**config.mk**
```make
export PLATFORM = ihp-sg13g2
export DESIGN_NAME = fifo_sync_flags
export DESIGN_NICKNAME = d
export VERILOG_FILES = /design/src/rtl/fifo_sync_flags.sv
export SDC_FILE = /design/constraint.sdc
export NUM_CORES = 1
export LEC_CHECK = 0
export ABC_AREA = 1
export BUFFER_PORTS_ARGS = -buffer_cell sg13g2_buf_4
export CELL_PAD_IN_SITES_DETAIL_PLACEMENT = 0
export CELL_PAD_IN_SITES_GLOBAL_PLACEMENT = 2
export CORE_MARGIN = 24
export CORE_UTILIZATION = 40
export DETAILED_ROUTE_END_ITERATION = 16
export PLACE_DENSITY_LB_ADDON = 0.1
export SLEW_MARGIN = 20
export SYNTH_ARGS = -nofsm -noshare
export SYNTH_HDL_FRONTEND = slang
export SYNTH_SLANG_ARGS = --single-unit
```
**constraint.sdc**
```tcl
create_clock -name CLOCK -period 1.3 [get_ports CLOCK]
set_input_delay 0.065 -clock CLOCK [delete_from_list [all_inputs] [get_ports CLOCK]]
set_output_delay 0.065 -clock CLOCK [all_outputs]
set_load 0.05 [all_outputs]
```
**src/rtl/fifo_sync_flags.sv**
```systemverilog
// ============================================================================
// Module      : fifo_sync_flags
// Description : Single-clock FIFO with almost-full/almost-empty flags, optional
//               first-word-fall-through output, sticky error bits and occupancy.
// Revision    : 1.0 - initial release
// ============================================================================
`default_nettype none

module fifo_sync_flags #(
  parameter int WIDTH     = 8,
  parameter int DEPTH     = 32,
  parameter int AF_THRESH = 28,
  parameter int AE_THRESH = 4,
  parameter int FWFT      = 0
) (
  input  logic                       CLOCK,
  input  logic                       RESET,
  input  logic                       CLEAR_N,
  input  logic [WIDTH-1:0]           DATA_IN,
  input  logic                       WRITE,
  input  logic                       READ,
  output logic [WIDTH-1:0]           DATA_OUT,
  output logic                       F_FULL_N,
  output logic                       F_EMPTY_N,
  output logic                       F_AFULL_N,
  output logic                       F_AEMPTY_N,
  output logic [$clog2(DEPTH):0]     USE_DW,
  output logic                       OVERFLOW,
  output logic                       UNDERFLOW
);

  localparam int AW = $clog2(DEPTH);
  localparam logic [AW:0] C_DEPTH = (AW+1)'(DEPTH);
  localparam logic [AW:0] C_AF    = (AW+1)'(AF_THRESH);
  localparam logic [AW:0] C_AE    = (AW+1)'(AE_THRESH);

  logic [WIDTH-1:0] r_mem [DEPTH];
  logic [AW-1:0]    r_wr_ptr;
  logic [AW-1:0]    r_rd_ptr;
  logic [AW:0]      r_use_dw;
  logic             r_overflow;
  logic             r_underflow;
  logic             w_rd_ok;
  logic             w_wr_ok;

  // Flags decode from the registered count only, so they lag the accepting edge.
  assign F_FULL_N   = (r_use_dw != C_DEPTH);
  assign F_EMPTY_N  = (r_use_dw != '0);
  assign F_AFULL_N  = !(r_use_dw >= C_AF);
  assign F_AEMPTY_N = !(r_use_dw <= C_AE);
  assign USE_DW     = r_use_dw;
  assign OVERFLOW   = r_overflow;
  assign UNDERFLOW  = r_underflow;

  // A write into a full FIFO is still absorbed when a read frees a slot that edge.
  assign w_rd_ok = READ & F_EMPTY_N;
  assign w_wr_ok = WRITE & (F_FULL_N | w_rd_ok);

  always_ff @(posedge CLOCK) begin
    if (RESET || !CLEAR_N) begin
      r_wr_ptr    <= '0;
      r_rd_ptr    <= '0;
      r_use_dw    <= '0;
      r_overflow  <= 1'b0;
      r_underflow <= 1'b0;
    end else begin
      if (w_wr_ok) r_wr_ptr <= r_wr_ptr + AW'(1);
      if (w_rd_ok) r_rd_ptr <= r_rd_ptr + AW'(1);
      case ({w_wr_ok, w_rd_ok})
        2'b10:   r_use_dw <= r_use_dw + (AW+1)'(1);
        2'b01:   r_use_dw <= r_use_dw - (AW+1)'(1);
        default: r_use_dw <= r_use_dw;
      endcase
      if (WRITE && !w_wr_ok) r_overflow  <= 1'b1;
      if (READ && !F_EMPTY_N) r_underflow <= 1'b1;
    end
  end

  // Storage is deliberately not reset.
  always_ff @(posedge CLOCK) begin
    if (!RESET && CLEAR_N && w_wr_ok) r_mem[r_wr_ptr] <= DATA_IN;
  end

  generate
    if (FWFT != 0) begin : g_fwft
      assign DATA_OUT = F_EMPTY_N ? r_mem[r_rd_ptr] : '0;
    end else begin : g_std
      logic [WIDTH-1:0] r_data_out;
      // Flush leaves the last read word visible; only reset zeroes it.
      always_ff @(posedge CLOCK) begin
        if (RESET) r_data_out <= '0;
        else if (CLEAR_N && w_rd_ok) r_data_out <= r_mem[r_rd_ptr];
      end
      assign DATA_OUT = r_data_out;
    end
  endgenerate

endmodule

`default_nettype wire
```
Yosys cells after proc, flatten, opt, wreduce, memory -nomap -nowiden
Memories as Yosys holds them, arrays and structs flattened. A register that Yosys moved wholly into a read port is not among the register bits.
Index checks and enable logic that the tools add are counted.
{ "totals": {"ff_bits": 18, "mem_bits_rw": 256, "out_inout_bits": 20, "word_cells": 35, "mem_count": 1} }
{ "mem_list": {"columns": ["name", "words", "width", "read_ports", "rd_clocked_by_memory_dff", "write_ports", "line", "text"], "rows": [
  ["r_mem", 32, 8, 1, 1, 1, "37", "logic [WIDTH-1:0] r_mem [DEPTH];"]
]} }
{ "classes": {"addsub": 4, "magnitude_cmp": 2, "n_eq_ne": 3, "muxes": 3, "bitwise_logic": 3, "reduce_logical": 14} }
{ "op_table": {"columns": ["op", "count"], "rows": [
  ["$pmux W6 S2", 1],
  ["$add A5 B1 Y5 const B", 2],
  ["$add A6 B1 Y6 const B", 1],
  ["$ge A6 B5 Y1 const B", 1],
  ["$le A6 B3 Y1 const B", 1],
  ["$logic_not A1 Y1", 6],
  ["$ne A6 B6 Y1 const B", 1],
  ["$reduce_bool A6 Y1", 1],
  ["$sub A6 B1 Y6 const B", 1],
  ["$logic_and A1 B1 Y1", 5],
  ["$and A1 B1 Y1", 2],
  ["$eq A2 B1 Y1 const B", 1],
  ["$eq A2 B2 Y1 const B", 1],
  ["$mux W1", 2],
  ["$reduce_bool A2 Y1", 1],
  ["$logic_or A1 B1 Y1", 1],
  ["$or A1 B1 Y1", 1]
]} }

Logic depth before layout (Yosys ltp)
Gate-level depths: netlist of the first run.
{ "logic_depth": {"word_depth": 7, "mapped_depth": 15} }

Worst setup path after synthesis of the first run
No wires, ideal clock.
{ "synth_timing": {"path_type": "flip-flop to flip-flop", "start": "reg r_use_dw[2], in the netlist USE_DW[2]", "end": "reg r_use_dw[5], in the netlist USE_DW[5]", "setup_ns": 0.118, "arrival_time_ns": 1.613, "t_required_ns": 1.182, "path_slack_ns": -0.431, "path_stages_with_launch": 15, "path_cell_list": "dfrbpq_1 -> buf_8 -> nor2_2 -> nand3_1 -> nand3_1 -> buf_4 -> nand2_2 -> a21oi_2 -> nand2_2 -> nand2_1 -> nand2_2 -> nand3_1 -> nand2_1 -> nand2_2 -> nor2b_2"} }
{ "synth_via": {"elab_chain_len": 6} }
{ "synth_lines": {"columns": ["element", "line", "text"], "rows": [
  ["start, declared", "40", "logic [AW:0] r_use_dw;"],
  ["start signal, assigned", "70", "2'b10: r_use_dw <= r_use_dw + (AW+1)'(1);"],
  ["start signal, assigned", "71", "2'b01: r_use_dw <= r_use_dw - (AW+1)'(1);"],
  ["start signal, assigned", "72", "default: r_use_dw <= r_use_dw;"],
  ["$reduce_bool A6 Y1 *", "48", "assign F_EMPTY_N = (r_use_dw != '0);"],
  ["via F_EMPTY_N", "24", "output logic F_EMPTY_N,"],
  ["$and A1 B1 Y1 *", "56", "assign w_rd_ok = READ & F_EMPTY_N;"],
  ["$or A1 B1 Y1", "57", "assign w_wr_ok = WRITE & (F_FULL_N | w_rd_ok);"],
  ["$and A1 B1 Y1", "57", null],
  ["$eq A2 B1 Y1 / $eq A2 B2 Y1 (equally long branches)", "69", "case ({w_wr_ok, w_rd_ok})"],
  ["$pmux W6 S2 / $reduce_bool A2 Y1 (equally long branches)", null, null]
]} }
Mark *: on every way through the listed nets, which the timed path passes. The rest lies on a longest branch.
A chain may end at the register's enable or synchronous reset.

==> flow_metrics.tcl, run 1 <==
set metrics [dict create \
    leakage_nw 1980 \
    nets 2100 \
    antenna_found_initial 0 \
    grt-ovfl-total 0 \
    dpl_worst_slack_ns -0.188 \
    p_total_mw 20.9 \
    synth_compound_area_share_pct 14.7 \
    layout-drive-gt1-share_pct 20.3 \
    yosysWarningCount 1 \
    yosys_most_used_dff "dfrbpq_1" \
    die_x_um 297 \
    tightestPinTransition_ns 0.364 \
    start_util_pct 40.6 \
    synth_xor_area_share_pct 0.117 \
    drc_errors 0 \
    die_y_um 297 \
    synth.area.mux_share_pct 0 \
    ff2ff_setup_slack_ns -0.08 \
    dr.pass1.iters 4 \
    dr.first_iter.drc_count 528 \
    synth_largest_type_area_fraction_pct 55.7 \
    place_hpwl_um 43300 \
    ys_top_cells_by_area "dfrbpq_1, o21ai_1, nand2_1" \
    min_to "UNDERFLOW" \
    tap_cells 0 \
    final_util_pct 54.1 \
    yosysTopAreaCell "dfrbpq_1" \
    finalCriticalPeriod_ns 1.38 \
    status "finished, violations left" \
    pin_count 33 \
    grt_pass1_wl_um 85400 \
    cp_max_fo 8 \
    cts_tree "built" \
    core_area_sq_um 61200 \
    grt_usage_pct 8.36 \
    drt-total-wl_um 56600 \
    critPathLaunchType "flop" \
    cts_inserted_buffers 45 \
    synth_cells 1508 \
    finalSetupViolCount 62 \
    syn_area_sq_um 24800 \
    place_congestion 0.500 \
    post_drt_wl_per_cell_um 27.1 \
    rsz0062_at_grt "true" \
    port_buffers 32 \
    fin_cells 2090 \
    viasPerCell 5.51 \
    crit_arrival_ns 1.57 \
    cts_max_path_buffers 3 \
    hp-start "CLEAR_N" \
    synth-seq-cells 282 \
    multi_input_area_sq_um 9620 \
    power.density_nw_per_um2 632 \
    fmax_mhz 727 \
    finalMaxSlewViolations 0 \
    fin_crit_sh_pct 106 \
    synth.distinct_cells 31 \
    ant_nets 0 \
    ff_latch_area_sq_um 13800 \
    layout_setup_ws_ns -0.0760 \
    grt_max_degree 9 \
    num_antenna_cells 0 \
    dpl.cell_count 1993 \
    relSlewSlack_pct 85.5 \
    area_growth_pct 33.3 \
    clockRootBuffer "buf_8" \
    synth_comb_area_leader "simple AND/OR/NAND/NOR gates" \
    hold_violations 0 \
    grt_pass1_vias 11900 \
    rows 65 \
    die_area_sq_um 88300 \
    skew_ns 0.0151 \
    clk-insertion-delay-late_ns 0.32 \
    syn_avg_cell_area_sq_um 16.5 \
    r2r-end "DATA_OUT[1]" \
    rr_worst_depth 11 \
    required_ns 1.50 \
    synthSimpleGateAreaFrac_pct 22.6 \
    crit_type "flop to flop" \
    yosysSeqAreaShare_pct 55.7 \
    cp-end-kind "flop" \
    hold_depth 6 \
    drv_fanout 0 \
    via_count 11500 \
    cts_htree_levels 3 \
    worstHoldPathType "primary input to flop" \
    r2r_start "r_rd_ptr[1]" \
    clkTransAtPathRegs_ns 0.03 \
    cap_violations 0 \
    violations "setup timing" \
    fillers 3440 \
    cts.sinks 282 \
    ir_worst_vdd_v 0.0194 \
    hold_ws_ns 0.0991 \
]
-- critical path, cell delays in order (launching register included) --
cell	delay, ns
dfrbpq_2	0.20
buf_2	0.08
nand2_2	0.05
inv_4	0.05
buf_8	0.09
buf_16	0.08
a221oi_1	0.30
o21ai_1	0.15
nand3_1	0.07
nand2_1	0.07
nor2_1	0.06
nor2_1	0.04
-- logic make-up (layout without fill, tap and decap cells) --
| logic type | after synthesis | count (layout) |
|---|---|---|
| AND/OR/NAND/NOR | 673 | 673 |
| XOR/XNOR | 2 | 2 |
| AO/OA/AOI/OAI | 391 | 391 |
| flip-flops | 282 | 282 |
| buffers and inverters | 159 | 460 |
| other | 1 | 282 |
-- Yosys cell counts (all sizes together), types with 3 or more instances --
cell	number
nor2b	3
a21o	3
nand2	350
nor2	35
buf	116
inv	43
a221oi	6
o21ai	296
dfrbpq	282
nand2b	112
nand3	148
a21oi	60
a22oi	26
nor3	19
-- layer usage --
layer,global-route usage [%],vias up,wire [um]
Metal1,-,6181,-
Metal2,19.0,5207,28500
Metal3,14.8,115,27500
Metal4,0.0627,5,557
Metal5,0,-,3
-- metrics by stage --
step / setup TNS (ns) / instance area, sq um
2_1_floorplan: -85.33 / 27200
3_3_place_gp: -1.63 / 29800
3_5_place_dp: -3.57 / 29800
4_1_cts: -0.966 / 32500
5_1_grt: -26.40 / 33100
6_report: -0.855 / 33100
-- report_power, final --
part | internal, mW | total [mW] | switching, mW
Sequential | 12.0 | 12.0 | 0.0668
Clock | 5.07 | 7.75 | 2.68
Combinational | 0.457 | 1.14 | 0.680
Total | 17.5 | 20.9 | 3.42
-- cell type report --
cell class                      instances  share of cell area [%]
Tie cell                              282                    6.19
Clock buffer                           50                    6.26
Timing Repair Buffer                  367                    15.8
Inverter                               43                   0.839
Sequential cell                       282                    41.8
Multi-Input combinational cell       1066                    29.1
-- placed cells by master, fill, tap and decap left out, types with 3 or more instances in the layout --
master and n:
o21ai_1 296, tiehi 282, dfrbpq_1 274, nand2_1 240, nand3_1 148, buf_1 143, nand2b_1 112, nand2_2 110
buf_8 109, buf_4 55, buf_2 55, buf_16 52, a21oi_1 51, inv_1 33, a22oi_1 26, nor2_1 24
nor3_1 15, nor2_2 11, a21oi_2 9, dfrbpq_2 8, a221oi_1 6, inv_2 5, nor3_2 4, inv_4 4
a21o_1 3, dlygate4sd3_1 3
-- how the worst max path moves through the flow --
| stage | start | end | slack, ns | depth (start not counted) |
|---|---|---|---|---|
| after floorplan | USE_DW[2] | USE_DW[5] | -0.36 | 14 |
| after global placement | r_rd_ptr[1] | DATA_OUT[6] | -0.21 | 11 |
| after detailed placement | r_rd_ptr[1] | DATA_OUT[6] | -0.19 | 11 |
| after CTS | r_rd_ptr[1] | DATA_OUT[2] | -0.05 | 11 |
| after global routing | USE_DW[0] | r_mem[28][3] | -0.16 | 13 |
| final | r_rd_ptr[1] | DATA_OUT[1] | -0.08 | 11 |
-- what timing repair did --
item / CTS / global route
resized for setup: 49 / 57
hold buffers: 3 / 0
pin swaps: 27 / 47
setup buffers: 22 / 24
hold endpoints to repair: 3 / 0
endpoints found under the setup margin: 170 / 270
-- flip-flops by register name, summed over array words and instances (netlist names) --
signal     flops
OVERFLOW       1
USE_DW         6
r_wr_ptr       5
DATA_OUT       8
r_rd_ptr       5
UNDERFLOW      1
r_mem        256
(Power assumes the default switching activity.)
==> run 2: changes to the inputs <==
CTS_BUF_LIST = sg13g2_buf_16   (was not set)
==> run 2 against run 1 <==
Net effect:
- the run still ends with setup timing unresolved
- hold slack improved by 0.0091 ns
- routed wire length increased by 0.20%
- via count decreased by 0.10%
- core utilization is 0.48 points higher
- clock power increased by 7.6%
- critical path depth fell by 2
- first-iteration DRC count decreased by 1.5%
- clock-buffer cell count unchanged
- sequential cell count unchanged
- clock skew is 0.0062 ns lower
- setup slack improved by 0.027 ns
==> flow_metrics.tcl, run 2 (synthesized netlist as in run 1, its figures left out) <==
set metrics [dict create \
    dpl_cell_area_sq_um 29800 \
    relSlewSlack_pct 85.7 \
    layout_setup_ws_ns -0.0488 \
    crit_cells 9 \
    leakage_nw 1970 \
    grt-ovfl-total 0 \
    grt_pass1_vias 11900 \
    cap_violations 0 \
    clk-insertion-delay-late_ns 0.27 \
    finalSetupViolCount 54 \
    die_y_um 297 \
    fmax_mhz 741 \
    cpMaxStageDelayCell "dfrbpq_2" \
    port_buffers 32 \
    pin_count 33 \
    fin_area_sq_um 33400 \
    start_util_pct 40.6 \
    nets 2096 \
    cp-end-kind "flop" \
    clockRootBuffer "buf_16" \
    crit_arrival_ns 1.50 \
    cts.sinks 282 \
    rr_worst_depth 9 \
    die_x_um 297 \
    r2r_start "r_rd_ptr[0]" \
    layout-drive-gt1-share_pct 20.4 \
    cp_max_fo 8 \
    finalMaxSlewViolations 0 \
    antenna_found_initial 0 \
    drt-total-wl_um 56700 \
    critPathMaxStageDelay_ns 0.23 \
    dpl.cell_count 1993 \
    num_antenna_cells 0 \
    viasPerCell 5.51 \
    tap_cells 0 \
    violations "setup timing" \
    rsz0062_at_grt "true" \
    r2r-end "DATA_OUT[6]" \
    rows 65 \
    ant_nets 0 \
    dr.pass1.iters 4 \
    endpoint "DATA_OUT[6]" \
    p_total_mw 21.5 \
    core_area_sq_um 61200 \
    drc_errors 0 \
    worstHoldPathType "primary input to flop" \
    drv_fanout 0 \
    power.density_nw_per_um2 645 \
    grt_pass1_wl_um 85300 \
    mostFrequentLayoutCell "o21ai_1" \
    crit_family "compound AO/OA/AOI/OAI gates" \
    place_congestion 0.500 \
    via_count 11500 \
    hold_violations 0 \
    grt_usage_pct 8.36 \
    fin_crit_sh_pct 104 \
    regMostFlops "r_mem" \
    finalCriticalPeriod_ns 1.35 \
    clkTransAtPathRegs_ns 0.03 \
    cts_max_path_buffers 3 \
    crit_type "flop to flop" \
    cts_inserted_buffers 45 \
    grt_max_degree 9 \
    critPathLaunchType "flop" \
    critPathLaunch "r_rd_ptr[0]" \
    skew_ns 0.00885 \
    area_growth_pct 34.5 \
    status "finished, violations left" \
    place_hpwl_um 43300 \
    ir_worst_vdd_v 0.0194 \
    totalNegativeSetupSlack_ns -0.688 \
    cts_htree_levels 3 \
    ff2ff_setup_slack_ns -0.05 \
    path_buf_inv 2 \
    fillers 3418 \
    hold_ws_ns 0.108 \
    crit_chain "nor2_2 -> buf_8 -> buf_1 -> a22oi_1 -> o21ai_1 -> o21ai_1 -> nand3_1 -> nand3_1 -> a21oi_1" \
    fin_cells 2086 \
    tightestPinTransition_ns 0.359 \
    die_area_sq_um 88300 \
    required_ns 1.45 \
    largest_reg_flops 256 \
    post_drt_wl_per_cell_um 27.2 \
    final_cell_mix "o21ai_1, tiehi, dfrbpq_1" \
    cts_tree "built" \
    dr.first_iter.drc_count 520 \
]
==> run 2: changes by cell type in the layout (fill, tap and decap cells not counted), sizes merged <==
| cell | delta |
|---|---|
| buf | -4 |
==> run 2: final cells by class <==
cell class                 count  area, sq um  share of cell area [%]
inverter                      43          279                   0.837
tie                          282         2050                    6.13
clock buffer                  50         2270                    6.79
sequential                   282        13800                    41.4
timing repair buffer         363         5340                    16.0
multi-input combinational   1066         9610                    28.8
==> run 2: where the power goes <==
group | internal, mW | switching (mW)
registers | 12.0 | 0.0673
clock network | 5.59 | 2.75
logic | 0.465 | 0.685
==> run 2: tightest hold or removal path, cell delays in order <==
cell and delay (ns):
buf_4 0.08, nor2_2 0.04, buf_1 0.06, a21oi_1 0.06, nor2_1 0.03
==> run 2: worst min path at each step <==
stage	end	start	cells past startpoint	slack, ns
after global placement	DATA_OUT[6]	RESET	2	0.21
after CTS	OVERFLOW	READ	5	0.07
after detailed placement	DATA_OUT[6]	RESET	2	0.21
after global routing	DATA_OUT[1]	RESET	4	0.11
final	OVERFLOW	READ	5	0.11
after floorplan	DATA_OUT[6]	RESET	1	0.12
==> run 2: layer usage <==
metal / share of wire (%) / track usage, % / wire length [um] / up-vias
Metal1: - / - / - / 6174
Metal2: 50 / 19.0 / 28300 / 5193
Metal3: 49 / 14.8 / 27800 / 129
Metal4: 1.2 / 0.0627 / 675 / 0
Metal5: 0 / 0 / 0 / -
==> run 2: what timing repair did <==
item / in CTS / in global routing
pin swaps: 14 / 57
cloned: 0 / 0
setup endpoints to repair: 164 / 267
hold buffers: 3 / 0
gates resized for setup: 38 / 82
setup buffers: 13 / 29
hold endpoints to repair: 3 / 0
==> run 2: per-stage QoR <==
stage | worst slack (ns) | util (%)
floorplan | -0.358 | -
global placement | -0.209 | 48.6
detailed placement | -0.188 | 48.6
finish | -0.0488 | 54.5
CTS | -0.0465 | 53.1
global route | -0.167 | 54.5
==> run 3: changes to the inputs <==
MAX_ROUTING_LAYER = Metal4   (was not set)
==> run 3 against run 2 <==
Net effect:
- the flow still finishes with violations (setup timing)
- cell area is 0.27% higher
- power about the same
- sequential cell count unchanged
- final cell count about the same
- combinational power is essentially flat
- global-route usage rose by 3.2 points
- critical path type unchanged
- sequential share of layout area shrank 0.11 points
- clock-buffer cell count is the same
- critical path depth rose by 4
- clock power hardly changed
==> flow_metrics.tcl, run 3 (synthesized netlist as in run 1, its figures left out) <==
set metrics [dict create \
    status "finished, violations left" \
    violations "setup timing" \
    grt_max_degree 9 \
    finalMaxSlewViolations 0 \
    port_buffers 32 \
    via_count 11600 \
    leakage_nw 1960 \
    crit_arrival_ns 1.48 \
    tightestPinTransition_ns 0.353 \
    die_area_sq_um 88300 \
    layout-drive-gt1-share_pct 20.5 \
    start_util_pct 40.6 \
    rows 65 \
    drv_fanout 0 \
    grt_pass1_wl_um 85500 \
    die_x_um 297 \
    relSlewSlack_pct 85.9 \
    drc_errors 0 \
    fin_cells 2087 \
    fillers 3410 \
    nets 2097 \
    clk-insertion-delay-late_ns 0.27 \
    layout_setup_ws_ns -0.0480 \
    fin_crit_sh_pct 104 \
    dpl.cell_count 1993 \
    rsz0062_at_grt "true" \
    dr.first_iter.drc_count 526 \
    skew_ns 0.00776 \
    grt_pass1_vias 12000 \
    clockRootBuffer "buf_16" \
    viasPerCell 5.54 \
    ir_worst_vdd_v 0.0195 \
    cts_tree "built" \
    cp-end-kind "flop" \
    grt-ovfl-total 0 \
    grt_usage_pct 11.6 \
    tap_cells 0 \
    place_hpwl_um 43300 \
    crit_type "flop to flop" \
    die_y_um 297 \
    regMostFlops "r_mem" \
    drt-total-wl_um 56900 \
    cp_max_fo 8 \
    hold_violations 0 \
    place_congestion 0.616 \
    mostFrequentLayoutCell "o21ai_1" \
    worstHoldPathType "primary input to flop" \
    cts_htree_levels 3 \
    core_area_sq_um 61200 \
    critPathLaunchType "flop" \
    num_antenna_cells 0 \
    power.density_nw_per_um2 643 \
    ant_nets 0 \
    antenna_found_initial 0 \
    dpl_worst_slack_ns -0.188 \
    area_growth_pct 34.8 \
    p_total_mw 21.5 \
    finalCriticalPeriod_ns 1.35 \
    finalSetupViolCount 80 \
    totalNegativeSetupSlack_ns -1.14 \
    cts_inserted_buffers 45 \
    final_cell_mix "o21ai_1, tiehi, dfrbpq_1" \
    largest_reg_flops 256 \
    required_ns 1.43 \
    fmax_mhz 742 \
    cts_max_path_buffers 3 \
    cts.sinks 282 \
    dr.pass1.iters 4 \
    cap_violations 0 \
    clkTransAtPathRegs_ns 0.02 \
    pin_count 33 \
    post_drt_wl_per_cell_um 27.3 \
]
==> run 3: cell types whose count changed in the layout (fill, tap and decap cells not counted) <==
cell,before,now
buf_16,64,63
buf_2,50,46
buf_4,56,53
buf_8,101,110
nand2_1,240,239
nand2_2,110,111
==> run 3: through the flow <==
step	util, %	hold slack, ns	area (sq um)
after floorplan	-	0.118	27200
after global placement	48.6	0.214	29800
after detailed placement	48.6	0.207	29800
after CTS	53.1	0.0685	32500
after global routing	54.7	0.116	33500
final	54.7	0.112	33500
==> run 3: worst max-delay path, stage by stage (launching register included) <==
cell and delay (ns):
dfrbpq_2 0.18, nor2_2 0.04, nand2_2 0.04, inv_2 0.03, nand3_1 0.05, nor2_2 0.04
nor2_2 0.08, buf_4 0.10, nand2_2 0.08, nor2_2 0.10, buf_8 0.12, nand2_2 0.13
buf_8 0.13, o21ai_1 0.08
==> run 3: final timing paths <==
path                            slack [ns]          from  depth (start not counted)      endpoint
worst min-delay path                  0.11          READ                          5      OVERFLOW
worst max register to register       -0.05     USE_DW[2]                         13  r_mem[11][5]
worst max-delay path                 -0.05     USE_DW[2]                         13  r_mem[11][5]
worst min register to register        0.28  r_mem[13][3]                          2  r_mem[13][3]
==> run 3: power by group <==
group / internal, mW / switching [mW]
clock network: 5.59 / 2.76
registers: 12.0 / 0.0671
logic: 0.463 / 0.684
==> run 3: what timing repair did <==
action                                  4_1_cts  5_1_grt
hold buffers                                  3        0
endpoints found under the setup margin      164      266
endpoints found under the hold margin         3        0
pin swaps                                    14       59
resized for setup                            38       90
setup buffers                                13       30
==> run 3: metal layers <==
layer / up-vias / global-route usage, % / routed length [um]
Metal1: 6171 / - / -
Metal4: 0 / 0.0627 / 798
Metal2: 5272 / 19.0 / 28400
Metal3: 114 / 14.8 / 27700
Metal5: - / - / 0
==> run 3: area by class of cell <==
| type | count | area (sq um) | area share, % |
|---|---|---|---|
| tie | 282 | 2050 | 6.12 |
| clock buffer | 50 | 2270 | 6.78 |
| timing repair buffer | 364 | 5430 | 16.2 |
| multi-input combinational | 1066 | 9620 | 28.7 |
| inverter | 43 | 279 | 0.835 |
| sequential | 282 | 13800 | 41.3 |
